This run uses the IHP SG13G2 PDK with a modified .lib file. The gates' delay, capacitance and power values were changed, so the results differ from those of the original IHP SG13G2. The other PDK files (.lef, .gds, wire RC) are unchanged.

## config.mk

```make
export PLATFORM = ihp-sg13g2
export DESIGN_NAME = baccarat_controller
export DESIGN_NICKNAME = d
export VERILOG_FILES = /design/src/rtl/baccarat_pkg.sv /design/src/rtl/baccarat_controller_banker_draw_rule.sv /design/src/rtl/baccarat_controller.sv
export SDC_FILE = /design/constraint.sdc
export NUM_CORES = 1
export LEC_CHECK = 0
export BUFFER_PORTS_ARGS = -buffer_cell sg13g2_buf_2
export CAP_MARGIN = 10
export CORE_AREA = 18 18 81 84
export DETAILED_ROUTE_END_ITERATION = 16
export DIE_AREA = 0 0 99 102
export HOLD_SLACK_MARGIN = 0.1
export LIB_FILES = /design/modified/sg13g2_stdcell_typ_1p20V_25C.lib
export SKIP_CTS_REPAIR_TIMING = 1
export SLEW_MARGIN = 20
export SYNTH_ARGS = -nofsm -noshare
export SYNTH_HDL_FRONTEND = slang
export SYNTH_HIERARCHICAL = 1
export SYNTH_SLANG_ARGS = --single-unit
```

## constraint.sdc

```tcl
create_clock -name slow_clock -period 0.95 [get_ports slow_clock]
set_input_delay 0.0475 -clock slow_clock [delete_from_list [all_inputs] [get_ports slow_clock]]
set_output_delay 0.0475 -clock slow_clock [all_outputs]
set_load 0.03 [all_outputs]
```

## src/rtl/baccarat_pkg.sv

```systemverilog
// Shared Baccarat types and tableau constants.
// card_value is also used by the datapath to score raw card codes.
package baccarat_pkg;

  localparam logic [3:0] NATURAL_MIN = 4'd8;
  localparam logic [3:0] STAND_MIN   = 4'd6;

  typedef enum logic [3:0] {
    IDLE      = 4'd0,
    DEAL_P1   = 4'd1,
    DEAL_D1   = 4'd2,
    DEAL_P2   = 4'd3,
    DEAL_D2   = 4'd4,
    CHECK_NAT = 4'd5,
    DRAW_P3   = 4'd6,
    CHECK_D3  = 4'd7,
    DRAW_D3   = 4'd8,
    DONE      = 4'd9
  } state_t;

  // Face cards (10, J, Q, K encoded 10..13) count as zero.
  function automatic logic [3:0] card_value(input logic [3:0] raw);
    return (raw > 4'd9) ? 4'd0 : raw;
  endfunction

endpackage

```

## src/rtl/baccarat_controller_banker_draw_rule.sv

```systemverilog
// Banker third-card decision once the player has drawn a third card.
// Scores of 7 and above (or out-of-range values) always stand.
module banker_draw_rule (
  input  logic [3:0] dscore_i,
  input  logic [3:0] p3v_i,
  output logic       draw_o
);

  always_comb begin
    draw_o = 1'b0;
    case (dscore_i)
      4'd0, 4'd1, 4'd2: draw_o = 1'b1;
      4'd3:             draw_o = (p3v_i != 4'd8);
      4'd4:             draw_o = (p3v_i >= 4'd2) && (p3v_i <= 4'd7);
      4'd5:             draw_o = (p3v_i >= 4'd4) && (p3v_i <= 4'd7);
      4'd6:             draw_o = (p3v_i >= 4'd6) && (p3v_i <= 4'd7);
      default:          draw_o = 1'b0;
    endcase
  end

endmodule

```

## src/rtl/baccarat_controller.sv

```systemverilog
// Baccarat round sequencer: deals four cards, applies the tableau rules,
// then shows the winner. One state step per slow_clock rising edge.
//
// state     | meaning
// IDLE      | waiting, all outputs low
// DEAL_P1   | load player card 1
// DEAL_D1   | load dealer card 1
// DEAL_P2   | load player card 2
// DEAL_D2   | load dealer card 2
// CHECK_NAT | naturals / player stand decision
// DRAW_P3   | load player card 3
// CHECK_D3  | banker decision using player third card
// DRAW_D3   | load dealer card 3
// DONE      | win lights valid, held until reset
module baccarat_controller
  import baccarat_pkg::*;
(
  input  logic       slow_clock,
  input  logic       resetb,
  input  logic [3:0] pscore,
  input  logic [3:0] dscore,
  input  logic [3:0] pcard3,
  output logic       load_pcard1,
  output logic       load_pcard2,
  output logic       load_pcard3,
  output logic       load_dcard1,
  output logic       load_dcard2,
  output logic       load_dcard3,
  output logic       player_win_light,
  output logic       dealer_win_light,
  output logic [3:0] state_dbg
);

  state_t state_q, state_d;
  logic   banker_draw;

  banker_draw_rule u_banker_draw_rule (
    .dscore_i (dscore),
    .p3v_i    (card_value(pcard3)),
    .draw_o   (banker_draw)
  );

  always_ff @(posedge slow_clock) begin
    if (!resetb) state_q <= IDLE;
    else         state_q <= state_d;
  end

  always_comb begin
    state_d = IDLE;
    case (state_q)
      IDLE:      state_d = DEAL_P1;
      DEAL_P1:   state_d = DEAL_D1;
      DEAL_D1:   state_d = DEAL_P2;
      DEAL_P2:   state_d = DEAL_D2;
      DEAL_D2:   state_d = CHECK_NAT;
      CHECK_NAT: begin
        if ((pscore >= NATURAL_MIN) || (dscore >= NATURAL_MIN)) state_d = DONE;
        else if (pscore < STAND_MIN)                            state_d = DRAW_P3;
        else if (dscore < STAND_MIN)                            state_d = DRAW_D3;
        else                                                    state_d = DONE;
      end
      DRAW_P3:   state_d = CHECK_D3;
      CHECK_D3:  state_d = banker_draw ? DRAW_D3 : DONE;
      DRAW_D3:   state_d = DONE;
      DONE:      state_d = DONE;
      default:   state_d = IDLE;
    endcase
  end

  always_comb begin
    load_pcard1      = 1'b0;
    load_pcard2      = 1'b0;
    load_pcard3      = 1'b0;
    load_dcard1      = 1'b0;
    load_dcard2      = 1'b0;
    load_dcard3      = 1'b0;
    player_win_light = 1'b0;
    dealer_win_light = 1'b0;
    case (state_q)
      DEAL_P1: load_pcard1 = 1'b1;
      DEAL_D1: load_dcard1 = 1'b1;
      DEAL_P2: load_pcard2 = 1'b1;
      DEAL_D2: load_dcard2 = 1'b1;
      DRAW_P3: load_pcard3 = 1'b1;
      DRAW_D3: load_dcard3 = 1'b1;
      DONE: begin
        player_win_light = (pscore >= dscore);
        dealer_win_light = (dscore >= pscore);
      end
      default: ;
    endcase
  end

  assign state_dbg = state_q;

endmodule

```

## ihp-sg13g2_excerpts/config.mk

```make
# Excerpt of ihp-sg13g2/config.mk
# The design's config.mk overrides what is set with ?=.
export DONT_USE_CELLS += \
sg13g2_lgcp_1 \
sg13g2_sighold \
sg13g2_slgcp_1 \
sg13g2_dfrbp_2
export IO_PLACER_V ?= Metal2
export IO_PLACER_H ?= Metal3
export CORE_MARGIN ?= 17.5
export PLACE_DENSITY ?= 0.65
export MIN_ROUTING_LAYER    ?= Metal2
export MAX_ROUTING_LAYER    ?= Metal5
```

## ihp-sg13g2_excerpts/tech.lef

```lef
# Excerpt of ihp-sg13g2/lef/sg13g2_tech.lef
LAYER Metal2
  TYPE ROUTING ;
  DIRECTION VERTICAL ;
  PITCH 0.48 ;
  WIDTH 0.20 ;
END Metal2
LAYER Metal3
  TYPE ROUTING ;
  DIRECTION HORIZONTAL ;
  PITCH 0.42 ;
  WIDTH 0.20 ;
END Metal3
LAYER Metal4
  TYPE ROUTING ;
  DIRECTION VERTICAL ;
  PITCH 0.48 ;
  WIDTH 0.20 ;
END Metal4
LAYER Metal5
  TYPE ROUTING ;
  DIRECTION HORIZONTAL ;
  PITCH 0.42 ;
  WIDTH 0.20 ;
END Metal5
# Excerpt of ihp-sg13g2/lef/sg13g2_stdcell.lef
SITE CoreSite
  CLASS CORE ;
  SIZE 0.48 BY 3.78 ;
END CoreSite
```

## ihp-sg13g2_excerpts/setRC.tcl

```tcl
# Excerpt of ihp-sg13g2/setRC.tcl
# kohm/um and pF/um, for estimates until the routed wires are extracted.
set_layer_rc -layer Metal2 -resistance 2.53519E-03 -capacitance 1.69121E-04
set_layer_rc -layer Metal3 -resistance 1.54329E-03 -capacitance 1.82832E-04
set_layer_rc -layer Metal4 -resistance 6.31424E-04 -capacitance 1.66454E-04
set_layer_rc -layer Metal5 -resistance 6.84051E-04 -capacitance 8.57431E-05
set_wire_rc -signal -resistance 2.07259E-03 -capacitance 1.73072E-04
set_wire_rc -clock -resistance 2.48603E-03 -capacitance 1.44812E-04
```

## ihp-sg13g2_excerpts/modified/cells.lib

```liberty
/* modified .lib: these are not the original PDK's values */
/* Excerpt of the modified library that the flow read. Cells: for some kinds of gate, the type with
   the most total area after synthesis (run 1). It also covers part of the worst setup path after
   synthesis (run 1). Delay tables are given for some arcs of that path, cut to the rows and columns
   near its slews and loads. Of an arc's conditions, only those that set its delay on the path are
   kept. Further tables are examples, with their first few index points only. Everything else is
   left out. */
/* /design/modified/sg13g2_stdcell_typ_1p20V_25C.lib (modified) */
library (sg13g2_stdcell_typ_1p20V_25C) {
  delay_model : table_lookup;
  capacitive_load_unit (1,pf);
  leakage_power_unit : "1pW";
  time_unit : "1ns";
  voltage_unit : "1V";
  nom_voltage : 1.2;
  power_lut_template (POWER_7x7ds1) {
    variable_1 : input_transition_time;
    variable_2 : total_output_net_capacitance;
  }
  lu_table_template (TIMING_DELAY_7x7ds1) {
    variable_1 : input_net_transition;
    variable_2 : total_output_net_capacitance;
  }
  power_lut_template (passive_POWER_7x1ds1) {
    variable_1 : input_transition_time;
  }
  cell (sg13g2_a21oi_1) {
    area : 9.072;
    cell_leakage_power : 84.713;
    pin (Y) {
      direction : "output";
      function : "!((A1*A2)+B1)";
      max_capacitance : 0.3;
    }
    pin (A1) {
      direction : "input";
      capacitance : 0.002381;
      rise_capacitance : 0.00235888;
      fall_capacitance : 0.00240312;
    }
    pin (A2) {
      direction : "input";
      capacitance : 0.0024091;
      rise_capacitance : 0.0024457;
      fall_capacitance : 0.0023725;
    }
    pin (B1) {
      direction : "input";
      capacitance : 0.00227385;
      rise_capacitance : 0.00232955;
      fall_capacitance : 0.00221815;
    }
  }
  cell (sg13g2_a221oi_1) {
    area : 14.5152;
    pin (Y) {
      direction : "output";
      function : "!((A1*A2)+(B1*B2)+C1)";
      max_capacitance : 0.3;
      timing () {
        related_pin : "A2";
        timing_sense : negative_unate;
        timing_type : combinational;
        when : "(A1 * B1 * !B2 * !C1)";
        cell_rise (TIMING_DELAY_7x7ds1) {
          index_1 ("0.0186, 0.0966");
          index_2 ("0.001, 0.0234");
          values ( \
            "0.123366, 0.33101", \
            "0.154844, 0.363795" \
          );
        }
      }
      timing () {
        related_pin : "B2";
        timing_sense : negative_unate;
        timing_type : combinational;
        when : "(A1 * !A2 * B1 * !C1)";
        cell_fall (TIMING_DELAY_7x7ds1) {
          index_1 ("0.0966, 0.174");
          index_2 ("0.001, 0.0234");
          values ( \
            "0.0832071, 0.189405", \
            "0.104442, 0.223315" \
          );
        }
      }
    }
    pin (A1) {
      direction : "input";
      capacitance : 0.00234357;
      rise_capacitance : 0.00232359;
      fall_capacitance : 0.00236356;
    }
    pin (A2) {
      direction : "input";
      capacitance : 0.00237195;
      rise_capacitance : 0.0024101;
      fall_capacitance : 0.00233381;
    }
    pin (B1) {
      direction : "input";
      capacitance : 0.00231038;
      rise_capacitance : 0.00230381;
      fall_capacitance : 0.00231695;
    }
    pin (B2) {
      direction : "input";
      capacitance : 0.00238627;
      rise_capacitance : 0.00243735;
      fall_capacitance : 0.00233519;
    }
    pin (C1) {
      direction : "input";
      capacitance : 0.00225616;
      rise_capacitance : 0.00231736;
      fall_capacitance : 0.00219496;
    }
  }
  cell (sg13g2_and3_1) {
    area : 12.7008;
    cell_leakage_power : 162.795;
    pin (X) {
      direction : "output";
      function : "(A*B*C)";
      max_capacitance : 0.3;
      timing () {
        related_pin : "C";
        timing_sense : positive_unate;
        timing_type : combinational;
        cell_fall (TIMING_DELAY_7x7ds1) {
          index_1 ("0.0186, 0.0966");
          index_2 ("0.001, 0.0234, 0.039");
          values ( \
            "0.086406, 0.15976, 0.203959", \
            "0.134497, 0.20875, 0.25312" \
          );
        }
      }
    }
    pin (A) {
      direction : "input";
      capacitance : 0.00220608;
      rise_capacitance : 0.00219988;
      fall_capacitance : 0.00221226;
    }
    pin (B) {
      direction : "input";
      capacitance : 0.00218754;
      rise_capacitance : 0.00222418;
      fall_capacitance : 0.00215089;
    }
    pin (C) {
      direction : "input";
      capacitance : 0.00219456;
      rise_capacitance : 0.00224165;
      fall_capacitance : 0.00214746;
    }
  }
  cell (sg13g2_buf_16) {
    area : 45.36;
    cell_leakage_power : 1288.41;
    pin (X) {
      direction : "output";
      function : "A";
      max_capacitance : 4.8;
      timing () {
        related_pin : "A";
        timing_sense : positive_unate;
        timing_type : combinational;
        cell_rise (TIMING_DELAY_7x7ds1) {
          index_1 ("0.0186, 0.0966, 0.174");
          index_2 ("0.001, 0.3744, 0.624");
          values ( \
            "0.0492532, 0.114349, 0.153123", \
            "0.0823768, 0.148523, 0.187215", \
            "0.103863, 0.171783, 0.210303" \
          );
        }
      }
    }
    pin (A) {
      direction : "input";
      capacitance : 0.0139809;
      rise_capacitance : 0.0142154;
      fall_capacitance : 0.0137465;
    }
  }
  cell (sg13g2_dfrbpq_1) {
    area : 48.9888;
    cell_leakage_power : 423.728;
    pin (Q) {
      direction : "output";
      function : "IQ";
      max_capacitance : 0.3;
      timing () {
        related_pin : "CLK";
        timing_sense : non_unate;
        timing_type : rising_edge;
        cell_rise (TIMING_DELAY_7x7ds1) {
          index_1 ("0.0186, 0.0966");
          index_2 ("0.001, 0.0234, 0.039");
          values ( \
            "0.173506, 0.245927, 0.294008", \
            "0.21521, 0.288269, 0.336479" \
          );
        }
      }
    }
    pin (CLK) {
      direction : "input";
      capacitance : 0.00321283;
      rise_capacitance : 0.00344445;
      fall_capacitance : 0.00294261;
      internal_power () {
        rise_power (passive_POWER_7x1ds1) {
          index_1 ("0.0186, 0.0966");
          values ( \
            "0.0160179, 0.0154577" \
          );
        }
      }
    }
    pin (D) {
      direction : "input";
      capacitance : 0.00164676;
      rise_capacitance : 0.00163505;
      fall_capacitance : 0.00165848;
    }
    pin (RESET_B) {
      direction : "input";
      capacitance : 0.00590053;
      rise_capacitance : 0.00591204;
      fall_capacitance : 0.00589092;
    }
    ff (IQ,IQN) {
      clear : "RESET_B'";
      clocked_on : "CLK";
      next_state : "D";
    }
  }
  cell (sg13g2_inv_1) {
    area : 5.4432;
    cell_leakage_power : 90.0946;
    pin (Y) {
      direction : "output";
      function : "!(A)";
      max_capacitance : 0.3;
      timing () {
        related_pin : "A";
        timing_sense : negative_unate;
        timing_type : combinational;
        cell_fall (TIMING_DELAY_7x7ds1) {
          index_1 ("0.174, 0.3294, 0.6408");
          index_2 ("0.001, 0.0234");
          values ( \
            "0.0504068, 0.151895", \
            "0.0639681, 0.20284", \
            "0.0825663, 0.278092" \
          );
        }
      }
    }
    pin (A) {
      direction : "input";
      capacitance : 0.00266673;
      rise_capacitance : 0.00271486;
      fall_capacitance : 0.00261861;
    }
  }
  cell (sg13g2_nand2b_1) {
    area : 9.072;
    cell_leakage_power : 140.194;
    pin (Y) {
      direction : "output";
      function : "!(!A_N*B)";
      max_capacitance : 0.3;
      internal_power () {
        related_pin : "B";
        rise_power (POWER_7x7ds1) {
          index_1 ("0.0186, 0.0966, 0.174");
          index_2 ("0.001, 0.0234, 0.039");
          values ( \
            "0.00311673, 0.00335032, 0.00331035", \
            "0.00289603, 0.00314909, 0.00318595", \
            "0.00309495, 0.00305705, 0.00311288" \
          );
        }
      }
    }
    pin (A_N) {
      direction : "input";
      capacitance : 0.00197312;
      rise_capacitance : 0.00199945;
      fall_capacitance : 0.00194679;
    }
    pin (B) {
      direction : "input";
      capacitance : 0.00266233;
      rise_capacitance : 0.00276646;
      fall_capacitance : 0.0025582;
    }
  }
  cell (sg13g2_nand3b_1) {
    area : 12.7008;
    pin (Y) {
      direction : "output";
      function : "!(!A_N*B*C)";
      max_capacitance : 0.3;
      timing () {
        related_pin : "A_N";
        timing_sense : positive_unate;
        timing_type : combinational;
        cell_fall (TIMING_DELAY_7x7ds1) {
          index_1 ("0.0186, 0.0966, 0.174");
          index_2 ("0.001, 0.0234, 0.039");
          values ( \
            "0.0738637, 0.207635, 0.298157", \
            "0.104478, 0.238268, 0.329048", \
            "0.123318, 0.25718, 0.348143" \
          );
        }
      }
    }
    pin (A_N) {
      direction : "input";
      capacitance : 0.00195585;
      rise_capacitance : 0.00198222;
      fall_capacitance : 0.00192948;
    }
    pin (B) {
      direction : "input";
      capacitance : 0.00261632;
      rise_capacitance : 0.00270934;
      fall_capacitance : 0.00252329;
    }
    pin (C) {
      direction : "input";
      capacitance : 0.00263106;
      rise_capacitance : 0.00273781;
      fall_capacitance : 0.00252431;
    }
  }
  cell (sg13g2_nor2b_1) {
    area : 9.072;
    cell_leakage_power : 110.719;
    pin (Y) {
      direction : "output";
      function : "!(A+!B_N)";
      max_capacitance : 0.3;
      internal_power () {
        related_pin : "B_N";
        rise_power (POWER_7x7ds1) {
          index_1 ("0.0186, 0.0966");
          index_2 ("0.001, 0.0234");
          values ( \
            "0.00785851, 0.00815976", \
            "0.00767907, 0.00806467" \
          );
        }
      }
    }
    pin (A) {
      direction : "input";
      capacitance : 0.00228031;
      rise_capacitance : 0.00233796;
      fall_capacitance : 0.00222267;
    }
    pin (B_N) {
      direction : "input";
      capacitance : 0.00176743;
      rise_capacitance : 0.00179098;
      fall_capacitance : 0.00174388;
    }
  }
  cell (sg13g2_nor3_1) {
    area : 9.072;
    pin (Y) {
      direction : "output";
      function : "!(A+B+C)";
      max_capacitance : 0.3;
      timing () {
        related_pin : "A";
        timing_sense : negative_unate;
        timing_type : combinational;
        cell_rise (TIMING_DELAY_7x7ds1) {
          index_1 ("0.0186, 0.0966");
          index_2 ("0.001, 0.0234");
          values ( \
            "0.0867463, 0.31143", \
            "0.115644, 0.342372" \
          );
        }
      }
    }
    pin (A) {
      direction : "input";
      capacitance : 0.00234856;
      rise_capacitance : 0.0023167;
      fall_capacitance : 0.00238042;
    }
    pin (B) {
      direction : "input";
      capacitance : 0.00235736;
      rise_capacitance : 0.00234987;
      fall_capacitance : 0.00236487;
    }
    pin (C) {
      direction : "input";
      capacitance : 0.00226103;
      rise_capacitance : 0.00232142;
      fall_capacitance : 0.00220065;
    }
  }
  cell (sg13g2_nor4_1) {
    area : 10.8864;
    pin (Y) {
      direction : "output";
      function : "!(A+B+C+D)";
      max_capacitance : 0.3;
      timing () {
        related_pin : "B";
        timing_sense : negative_unate;
        timing_type : combinational;
        cell_rise (TIMING_DELAY_7x7ds1) {
          index_1 ("0.0186, 0.0966");
          index_2 ("0.001, 0.0234, 0.039");
          values ( \
            "0.125399, 0.426932, 0.633996", \
            "0.15372, 0.456641, 0.664381" \
          );
        }
      }
    }
    pin (A) {
      direction : "input";
      capacitance : 0.00232966;
      rise_capacitance : 0.00230287;
      fall_capacitance : 0.00235645;
    }
    pin (B) {
      direction : "input";
      capacitance : 0.00234234;
      rise_capacitance : 0.00233522;
      fall_capacitance : 0.00234945;
    }
    pin (C) {
      direction : "input";
      capacitance : 0.00231842;
      rise_capacitance : 0.00232921;
      fall_capacitance : 0.00230761;
    }
    pin (D) {
      direction : "input";
      capacitance : 0.00220942;
      rise_capacitance : 0.00228108;
      fall_capacitance : 0.00213777;
    }
  }
  cell (sg13g2_o21ai_1) {
    area : 9.072;
    cell_leakage_power : 195.026;
    pin (Y) {
      direction : "output";
      function : "!((A1+A2)*B1)";
      max_capacitance : 0.3;
      timing () {
        related_pin : "A1";
        timing_sense : negative_unate;
        timing_type : combinational;
        cell_rise (TIMING_DELAY_7x7ds1) {
          index_1 ("0.0186, 0.0966, 0.174");
          index_2 ("0.001, 0.0234");
          values ( \
            "0.0862255, 0.288479", \
            "0.122999, 0.330281", \
            "0.14691, 0.366057" \
          );
        }
      }
    }
    pin (A1) {
      direction : "input";
      capacitance : 0.00380985;
      rise_capacitance : 0.00391452;
      fall_capacitance : 0.00370518;
    }
    pin (A2) {
      direction : "input";
      capacitance : 0.00377488;
      rise_capacitance : 0.00398612;
      fall_capacitance : 0.00356364;
    }
    pin (B1) {
      direction : "input";
      capacitance : 0.00362688;
      rise_capacitance : 0.00372857;
      fall_capacitance : 0.00352519;
    }
  }
  cell (sg13g2_or4_1) {
    area : 14.5152;
    cell_leakage_power : 151.413;
    pin (X) {
      direction : "output";
      function : "(A+B+C+D)";
      max_capacitance : 0.3;
      timing () {
        related_pin : "A";
        timing_sense : positive_unate;
        timing_type : combinational;
        cell_rise (TIMING_DELAY_7x7ds1) {
          index_1 ("0.0186, 0.0966");
          index_2 ("0.001, 0.0234");
          values ( \
            "0.0736295, 0.149538", \
            "0.120587, 0.196329" \
          );
        }
      }
    }
    pin (A) {
      direction : "input";
      capacitance : 0.00222555;
      rise_capacitance : 0.00223688;
      fall_capacitance : 0.00221422;
    }
    pin (B) {
      direction : "input";
      capacitance : 0.00214755;
      rise_capacitance : 0.00217774;
      fall_capacitance : 0.00211737;
    }
    pin (C) {
      direction : "input";
      capacitance : 0.00211938;
      rise_capacitance : 0.00216322;
      fall_capacitance : 0.00207554;
    }
    pin (D) {
      direction : "input";
      capacitance : 0.00204877;
      rise_capacitance : 0.00213845;
      fall_capacitance : 0.00195909;
    }
  }
  cell (sg13g2_tiehi) {
    area : 7.2576;
    cell_leakage_power : 56.3241;
    pin (L_HI) {
      direction : "output";
      function : "1";
    }
  }
}
```

Results with the modified .lib:
# The excerpt's cells in the synthesized netlist (run 1)
# synth_cell_usage
lib_cell	n	area_um2
dfrbpq_1	4	196.0
nand2b_1	9	81.6
nor2b_1	8	72.6
nor3_1	6	54.4
a21oi_1	5	45.4
buf_16	1	45.4
o21ai_1	5	45.4
a221oi_1	3	43.5
inv_1	8	43.5
and3_1	2	25.4
nor4_1	2	21.8
or4_1	1	14.5
nand3b_1	1	12.7
tiehi	1	7.3
types not in the excerpt (14)	20	212.2
all cells	76	921.6

# Cell delays on the worst setup path before layout (run 1)
# Ideal clock, no wire load.
# synth_path_start
kind	input to register
port_arrival_ns	0.0475
# synth_arcs
lib_cell	arc	edge_in_out	input_slew_ns	output_load_pF	cell_delay_ns
nor3_1	A->Y	fall->rise	0.0000	0.0096	0.1659
inv_1	A->Y	rise->fall	0.1766	0.0048	0.0678
nor4_1	B->Y	fall->rise	0.0485	0.0024	0.1556
a221oi_1	B2->Y	rise->fall	0.1192	0.0019	0.0940
nand3b_1	A_N->Y	fall->fall	0.0725	0.0022	0.1019
and3_1	C->X	fall->fall	0.0570	0.0023	0.1145
a221oi_1	A2->Y	fall->rise	0.0267	0.0016	0.1325
# synth_capture
arrival_time_ns	0.8796
t_required_ns	0.7910
slack_ns	-0.0886

Results with the modified .lib:
==> results of run 1 <==
## final cells by class
| class | count | area share (%) |
|---|---|---|
| multi-input cells | 60 | 48.33 |
| repair buffers | 38 | 28.84 |
| flip-flops and latches | 4 | 14.55 |
| inverters | 8 | 4.139 |
| tie cells | 4 | 2.136 |
| clock buffers | 3 | 2.003 |
## final timing paths
| path | startpoint | end | slack (ns) | cells after the start |
|---|---|---|---|---|
| max | pcard3[3] | state_dbg[0]$_SDFF_PN0_ | 0.002 | 10 |
| min | resetb | state_dbg[3]$_SDFF_PN0_ | 0.09 | 3 |
| max reg2reg | state_dbg[2]$_SDFF_PN0_ | state_dbg[0]$_SDFF_PN0_ | 0.11 | 3 |
| min reg2reg | state_dbg[0]$_SDFF_PN0_ | state_dbg[1]$_SDFF_PN0_ | 0.39 | 3 |
## logic make-up (layout without fill, tap and decap cells)
family | Yosys count | in the layout | share of synthesized area [%]
AND/OR/NAND/NOR | 45 | 45 | 48.04
other | 1 | 4 | 0.7875
buffers and inverters | 11 | 49 | 12.99
AO/OA/AOI/OAI | 15 | 15 | 16.92
flip-flops | 4 | 4 | 21.26
## through the flow
| stage | power, W | instances | instance area (µm²) | utilization (%) |
|---|---|---|---|---|
| after floorplan | 0.0004905 | 79 | 968.9 | - |
| final | 0.0006562 | 117 | 1359 | 33.89 |
| after global placement | 0.0005290 | 113 | 1207 | 30.09 |
| after CTS | 0.0006344 | 116 | 1234 | 30.77 |
| after detailed placement | 0.0005322 | 113 | 1207 | 30.09 |
| after global routing | 0.0006878 | 117 | 1359 | 33.89 |
## where the power goes
| group | internal (W) | total [W] | switching, W |
|---|---|---|---|
| Combinational | 0.000113 | 0.000200 | 0.0000867 |
| Clock | 0.0000628 | 0.000102 | 0.0000395 |
| Sequential | 0.000349 | 0.000354 | 0.00000445 |
| Total | 0.000525 | 0.000656 | 0.000131 |
## worst max-delay path, delay by kind of cell
kind | cells | cell delay, ns
buffers and inverters | 3 | 0.16
AOI/OAI and AO/OA | 3 | 0.35
and+or+nand+nor | 4 | 0.36
## cells in the final DEF (no fill, tap or decap), types with 3 or more instances in the layout
master and instances:
a221oi_1 3, buf_1 10, nor3_1 4, nor3_2 3
dfrbpq_1 3, nand2b_1 7, tiehi 4, o21ai_1 5
nor2b_2 3, inv_1 7, buf_2 28, nand2_1 3
a21oi_1 5, nor2b_1 6, nand2b_2 3
## layer usage
layer	share of wire (%)	vias to the layer above	GRT usage [%]
Metal1	-	342	-
Metal2	51	257	8.275
Metal3	48	4	5.314
Metal4	0.40	0	0
Metal5	0	-	0
==> reports/qor.txt, run 1 <==
status -> complete, no violations
Top FF cell, synth -> dfrbpq_1
worst clock skew -> 0.0009865 ns
initial DRC count -> 47
max-fanout violation count -> 0
Port Buffers -> 25
Hold WS -> 0.09303 ns
clock transition at the registers of the reported paths -> 0.03 ns
Slew @ Worst Pin -> 0.1266 ns
WL Metal4 -> 9 µm
final setup margin -> 0.002039 ns
worst-path cell chain -> buf_16 > inv_8 > nor3_2 > buf_2 > nor2_2 > o21ai_1 > a221oi_1 > nand3b_1 > and3_1 > a221oi_1
count of final setup violators -> 0
Synth area leaders -> dfrbpq_1 (21%), nand2b_1 (8.9%), nor2b_1 (7.9%)
CTS HTree Levels -> 1
kind of end point of the critical path -> flop
crit-path max FO -> 4
Hold Fails Final Rpt -> 0
P&R area growth vs syn -> 47.44%
critical path data arrival time -> 0.91 ns
core footprint -> 0.004010 mm²
Synth top area share -> 21.26%
vias per cell -> 5.154
Critical-path top delay cell -> a221oi_1
Clock Path Buffers -> 2
final WL -> 2.253 mm
DIE HEIGHT -> 102 µm
Multi-input gate area -> 656.8 µm²
Synth area leader -> dfrbpq_1
Metal3 WL -> 1.087 mm
# IOs -> 26
CTS buffer count -> 3
final critical-path share of the clock period -> 99.79%
maxcap violations -> 0
Max-slew headroom -> 94.95%
Final ANT Viol Nets -> 0
number of global-route vias before repair -> 599
Critical Setup Path Class -> input pin to flop
Clock Latency Late Sink -> 0.12 ns
num rows -> 17
vias -> 603
Pre-antenna DRT Iters -> 3
P per Cell Area -> 482.8 mW/mm²
# DRC -> 0
routability cong. -> 0.5144
pin count of the biggest net entering global routing -> 8
grt total ovfl -> 0
Max stage delay on crit path -> 0.13 ns
sequential fraction of the synthesis area -> 21.26%
die area -> 0.01010 mm²
wire per inst -> 19.26 µm
Synth Register Bits -> 4
max-slew violations -> 0
leakage -> 166.5 nW
RSZ-0062 raised after global routing -> true
FILL cells -> 280
WP data required -> 0.91 ns
Worst setup SP type -> input pin
hpwl dp -> 1.957 mm
first-pass GRT wire length -> 3.736 mm
FMAX -> 1.055 GHz
Most Frequent Cell on Critical Path -> a221oi_1
Die Width -> 99 µm
dpl ws -> -0.1607 ns
setup TNS -> 0 ns
nets -> 133
share of cells above drive strength 1 -> 40.17%
Largest register FFs -> 4
worst hold path type -> input pin to flop
WL Metal2 -> 1.156 mm
Cells after Synth -> 76
Avg Inst Size Synth -> 12.13 µm²
Synth warnings -> 4
initial antenna violation count -> 0
most numerous cell in the Yosys netlist -> nand2b_1
Cell variety after synth -> 28
Synth Cell Area -> 921.7 µm²
post-layout min period -> 0.9480 ns
GRT Util Overall -> 3.327%
CTS tree -> built
maximum vdd ir drop -> 2.128 mV
clock sinks -> 4
Well Taps -> 0
Reg area -> 197.8 µm²
starting density of the core -> 22.99%
clock tree root driver cell -> buf_2
ANT cells -> 0
commonest cells in the netlist -> nand2b_1 (9), inv_1 (8), nor2b_1 (8)
Note: power is estimated with default switching activity, not from simulation.
==> run 2, diff against run 1 <==
- GPL_TIMING_DRIVEN: not set -> 0
- SKIP_CTS_REPAIR_TIMING: 1 -> not set
Results with the modified .lib:
==> reports/qor.txt, run 2 (synthesis gave the netlist of run 1 again) <==
num rows -> 17
Die Width -> 99 µm
number of global-route vias before repair -> 658
starting density of the core -> 22.99%
worst hold path type -> input pin to flop
# DRC -> 0
violated checks -> negative setup slack
post-layout min period -> 0.9529 ns
Critical-path top delay cell -> a221oi_1
core footprint -> 0.004010 mm²
Hold Fails Final Rpt -> 0
crit-path max FO -> 4
status -> finished, violations left
Clock Latency Late Sink -> 0.12 ns
max-slew violations -> 0
min-delay src -> dscore[1]
vias -> 683
RR Startpoint -> state_dbg[0]$_SDFF_PN0_
final core occ -> 38.91%
final critical-path share of the clock period -> 100.3%
clock transition at the registers of the reported paths -> 0.03 ns
Clock Path Buffers -> 2
initial antenna violation count -> 0
Final ANT Viol Nets -> 0
flop2flop setup slack -> 0.01 ns
hold depth -> 4
maxcap violations -> 0
count of final setup violators -> 1
WP data required -> 0.91 ns
share of cells above drive strength 1 -> 42.19%
CTS tree -> built
P per Cell Area -> 457.4 mW/mm²
Multi-input gate area -> 645.9 µm²
CTS buffer count -> 3
CTS HTree Levels -> 1
Max stage delay on crit path -> 0.15 ns
worst-path cell chain -> buf_16 > inv_4 > nor3_2 > buf_2 > nor2_2 > o21ai_1 > a221oi_1 > nand3b_1 > and3_1 > a221oi_1
P&R area growth vs syn -> 69.29%
kind of end point of the critical path -> flop
commonest non-fill, non-tap cell in the layout -> buf_2
clock tree root driver cell -> buf_2
wire per inst -> 20.20 µm
R2R depth -> 6
# IOs -> 26
die area -> 0.01010 mm²
maximum vdd ir drop -> 2.932 mV
first-pass GRT wire length -> 3.952 mm
hpwl dp -> 1.943 mm
FMAX -> 1.049 GHz
vias per cell -> 5.336
Most Frequent Cell on Critical Path -> a221oi_1
DIE HEIGHT -> 102 µm
GRT Util Overall -> 3.515%
grt total ovfl -> 0
pin count of the biggest net entering global routing -> 9
Critical Setup Path Class -> input pin to flop
initial DRC count -> 66
routability cong. -> 0.5153
most frequent cells in the layout -> buf_2 (26), buf_1 (15), nand2b_1 (9)
Pre-antenna DRT Iters -> 4
critical path data arrival time -> 0.91 ns
clock sinks -> 4
Well Taps -> 0
Max-slew headroom -> 94.83%
final WL -> 2.586 mm
worst clock skew -> 0.0002516 ns
r2r endpoint -> state_dbg[0]$_SDFF_PN0_
Slew @ Worst Pin -> 0.1297 ns
FILL cells -> 275
nets -> 144
final setup margin -> -0.002918 ns
placed cell count -> 107
ANT cells -> 0
Largest register FFs -> 4
Reg area -> 203.2 µm²
Worst setup SP type -> input pin
Port Buffers -> 25
RSZ-0062 raised after global routing -> true
Hold Path Sink -> state_dbg[0]$_SDFF_PN0_
Non-Filler Instances -> 128
max-fanout violation count -> 0
leakage -> 157.4 nW
run 2: changes by cell type in the layout (fill, tap and decap cells not counted), sizes merged:
cell,change
buf,+10
dlygate4sd3,+1
run 2: how the worst max path moves through the flow:
stage | to | depth (start not counted) | slack, ns | startpoint
finish | state_dbg[0]$_SDFF_PN0_ | 10 | -0.003 | pcard3[3]
global route | state_dbg[0]$_SDFF_PN0_ | 10 | -0.10 | pcard3[3]
CTS | state_dbg[0]$_SDFF_PN0_ | 10 | -0.006 | pcard3[3]
detailed placement | state_dbg[0]$_SDFF_PN0_ | 9 | -0.21 | pcard3[3]
global placement | state_dbg[0]$_SDFF_PN0_ | 9 | -0.16 | pcard3[3]
floorplan | state_dbg[0]$_SDFF_PN0_ | 4 | -0.03 | state_dbg[1]$_SDFF_PN0_
run 2: area by class of cell:
| class | count | area share (%) |
|---|---|---|
| Inverter | 8 | 3.256 |
| Tie cell | 4 | 1.860 |
| Buffer | 2 | 3.023 |
| Clock buffer | 3 | 1.744 |
| Timing Repair Buffer | 47 | 35.70 |
| Multi-Input combinational cell | 60 | 41.40 |
| Sequential cell | 4 | 13.02 |
run 2: timing repair:
item,CTS,global route
pin swaps,8,2
endpoints found under the setup margin,4,4
gates cloned,0,0
endpoints found under the hold margin,1,0
setup buffers,4,14
hold buffers,1,0
resized for setup,25,8
run 2: power by group:
| part | internal, W | switching [W] |
|---|---|---|
| combinational | 0.000152 | 0.0000960 |
| sequential | 0.000353 | 0.00000478 |
| clock | 0.0000629 | 0.0000447 |
| total | 0.000568 | 0.000146 |
run 2: critical path, delay by kind of cell:
| family | cells | cell delay [ns] |
|---|---|---|
| and+or+nand+nor | 4 | 0.34 |
| buffers and inverters | 3 | 0.17 |
| AOI/OAI and AO/OA | 3 | 0.36 |
run 2: metrics by stage:
| step | worst slack [ns] | hold slack, ns | power [W] | area, µm² | setup TNS (ns) |
|---|---|---|---|---|---|
| after floorplan | -0.02653 | 0.1397 | 0.0004905 | 968.9 | -0.02653 |
| after global placement | -0.1583 | 0.2194 | 0.0005418 | 1196 | -0.1583 |
| after detailed placement | -0.2073 | 0.2234 | 0.0005497 | 1217 | -0.2621 |
| after CTS | -0.005638 | 0.2889 | 0.0006755 | 1386 | -0.009544 |
| after global routing | -0.1027 | 0.3044 | 0.0007486 | 1560 | -0.2825 |
| final | -0.002918 | 0.2964 | 0.0007137 | 1560 | -0.002918 |
run 2: metal layers:
layer / track usage, % / vias to the layer above / wire length [µm]
Metal4: 0 / 2 / 40
Metal5: 0 / - / 4
Metal1: - / 366 / -
Metal2: 8.463 / 299 / 1386
Metal3: 5.834 / 16 / 1154
==> run 3, diff against run 2 <==
- PLACE_DENSITY: not set -> 0.52
Results with the modified .lib:
==> reports/qor.txt, run 3 (synthesis gave the netlist of run 1 again) <==
Metal3 WL -> 1.168 mm
placed cell count -> 107
Slew @ Worst Pin -> 0.1314 ns
kind of end point of the critical path -> flop
pin count of the biggest net entering global routing -> 9
Port Buffers -> 25
number of global-route vias before repair -> 644
Largest register FFs -> 4
r2r endpoint -> state_dbg[0]$_SDFF_PN0_
hpwl dp -> 1.952 mm
DIE HEIGHT -> 102 µm
# IOs -> 26
starting density of the core -> 22.99%
RSZ-0062 raised after global routing -> true
Hold Fails Final Rpt -> 0
GRT Util Overall -> 3.463%
# DRC -> 0
WP data required -> 0.92 ns
P&R area growth vs syn -> 55.31%
final core occ -> 35.70%
routability cong. -> 0.5237
Clock Latency Late Sink -> 0.12 ns
P per Cell Area -> 476.7 mW/mm²
Worst Setup SP -> pcard3[1]
dpl ws -> -0.2187 ns
WL Metal2 -> 1.241 mm
Pre-antenna DRT Iters -> 4
Max-slew headroom -> 94.76%
ANT cells -> 0
clock tree root driver cell -> buf_2
final WL -> 2.433 mm
worst hold path type -> input pin to flop
leakage -> 163.5 nW
first-pass GRT wire length -> 3.808 mm
violated checks -> negative setup slack
num rows -> 17
vias -> 627
hold depth -> 4
count of final setup violators -> 1
wire per inst -> 20.11 µm
critical path data arrival time -> 0.96 ns
FMAX -> 1.019 GHz
die area -> 0.01010 mm²
clock transition at the registers of the reported paths -> 0.03 ns
Well Taps -> 0
maxcap violations -> 0
CTS buffer count -> 3
Hold WS -> 0.2823 ns
CTS tree -> built
WL Metal4 -> 22 µm
share of cells above drive strength 1 -> 40.50%
clock sinks -> 4
post-layout min period -> 0.9816 ns
Clock Path Buffers -> 2
Critical Setup Path Class -> input pin to flop
initial antenna violation count -> 0
Worst setup SP type -> input pin
worst-path cell chain -> buf_2 > nor2b_1 > nor2b_1 > o21ai_1 > a221oi_1 > nand3b_1 > and3_1 > a221oi_1
final critical-path share of the clock period -> 103.3%
most frequent cells in the layout -> buf_2 (26), buf_1 (12), nand2b_1 (8)
flop2flop setup slack -> 0.01 ns
crit-path max FO -> 3
final setup margin -> -0.03164 ns
Worst Setup EP -> state_dbg[0]$_SDFF_PN0_
commonest non-fill, non-tap cell in the layout -> buf_2
core footprint -> 0.004010 mm²
CTS HTree Levels -> 1
max-fanout violation count -> 0
Critical-path top delay cell -> a221oi_1
nets -> 137
max-slew violations -> 0
R2R depth -> 4
status -> finished, violations left
Die Width -> 99 µm
maximum vdd ir drop -> 1.440 mV
grt total ovfl -> 0
setup TNS -> -0.03164 ns
worst clock skew -> 0.0001847 ns
Final ANT Viol Nets -> 0
vias per cell -> 5.182
Max stage delay on crit path -> 0.16 ns
Non-Filler Instances -> 121
RR Startpoint -> state_dbg[3]$_SDFF_PN0_
initial DRC count -> 39
-- run 3: power breakdown --
part / switching [W] / internal, W
Clock: 0.0000418 / 0.0000628
Combinational: 0.0000891 / 0.000130
Sequential: 0.00000558 / 0.000353
Total: 0.000136 / 0.000546
-- run 3: layout make-up --
cell class	instances	area, µm²
Fill cell	283	2578
Multi-Input combinational cell	60	647.7
Timing Repair Buffer	41	466.3
Sequential cell	4	203.2
Inverter	8	48.99
Tie cell	4	29.03
Clock buffer	3	27.22
Buffer	1	9.072
-- run 3: per-stage QoR --
stage | power [W] | area, µm²
finish | 0.0006825 | 1432
global placement | 0.0005442 | 1196
global route | 0.0007201 | 1432
CTS | 0.0006721 | 1363
floorplan | 0.0004905 | 968.9
detailed placement | 0.0005494 | 1217
-- run 3: what timing repair did --
item                                   CTS  global route
setup buffers                            5             7
hold buffers                             1             0
setup endpoints to repair                3             4
endpoints found under the hold margin    2             0
resized for setup                       19             6
pin swaps                                7             3
-- run 3: how the worst min path moves through the flow --
stage / slack (ns) / end / startpoint
after floorplan: 0.14 / state_dbg[3]$_SDFF_PN0_ / resetb
after global routing: 0.29 / state_dbg[0]$_SDFF_PN0_ / dscore[1]
after detailed placement: 0.21 / state_dbg[3]$_SDFF_PN0_ / resetb
after CTS: 0.28 / state_dbg[0]$_SDFF_PN0_ / dscore[2]
after global placement: 0.22 / state_dbg[3]$_SDFF_PN0_ / resetb
final: 0.28 / state_dbg[0]$_SDFF_PN0_ / dscore[2]
-- run 3: layer usage --
| metal | track usage, % | part of all wire (%) |
|---|---|---|
| Metal4 | 0 | 0.90 |
| Metal2 | 8.275 | 51 |
| Metal3 | 5.797 | 48 |
| Metal5 | 0 | 0 |
-- run 3: worst max-delay path, delay by kind of cell --
family                 cells  cell delay [ns]
AO/OA/AOI/OAI              3             0.31
buffers and inverters      1             0.06
AND/OR/NAND/NOR            4             0.53
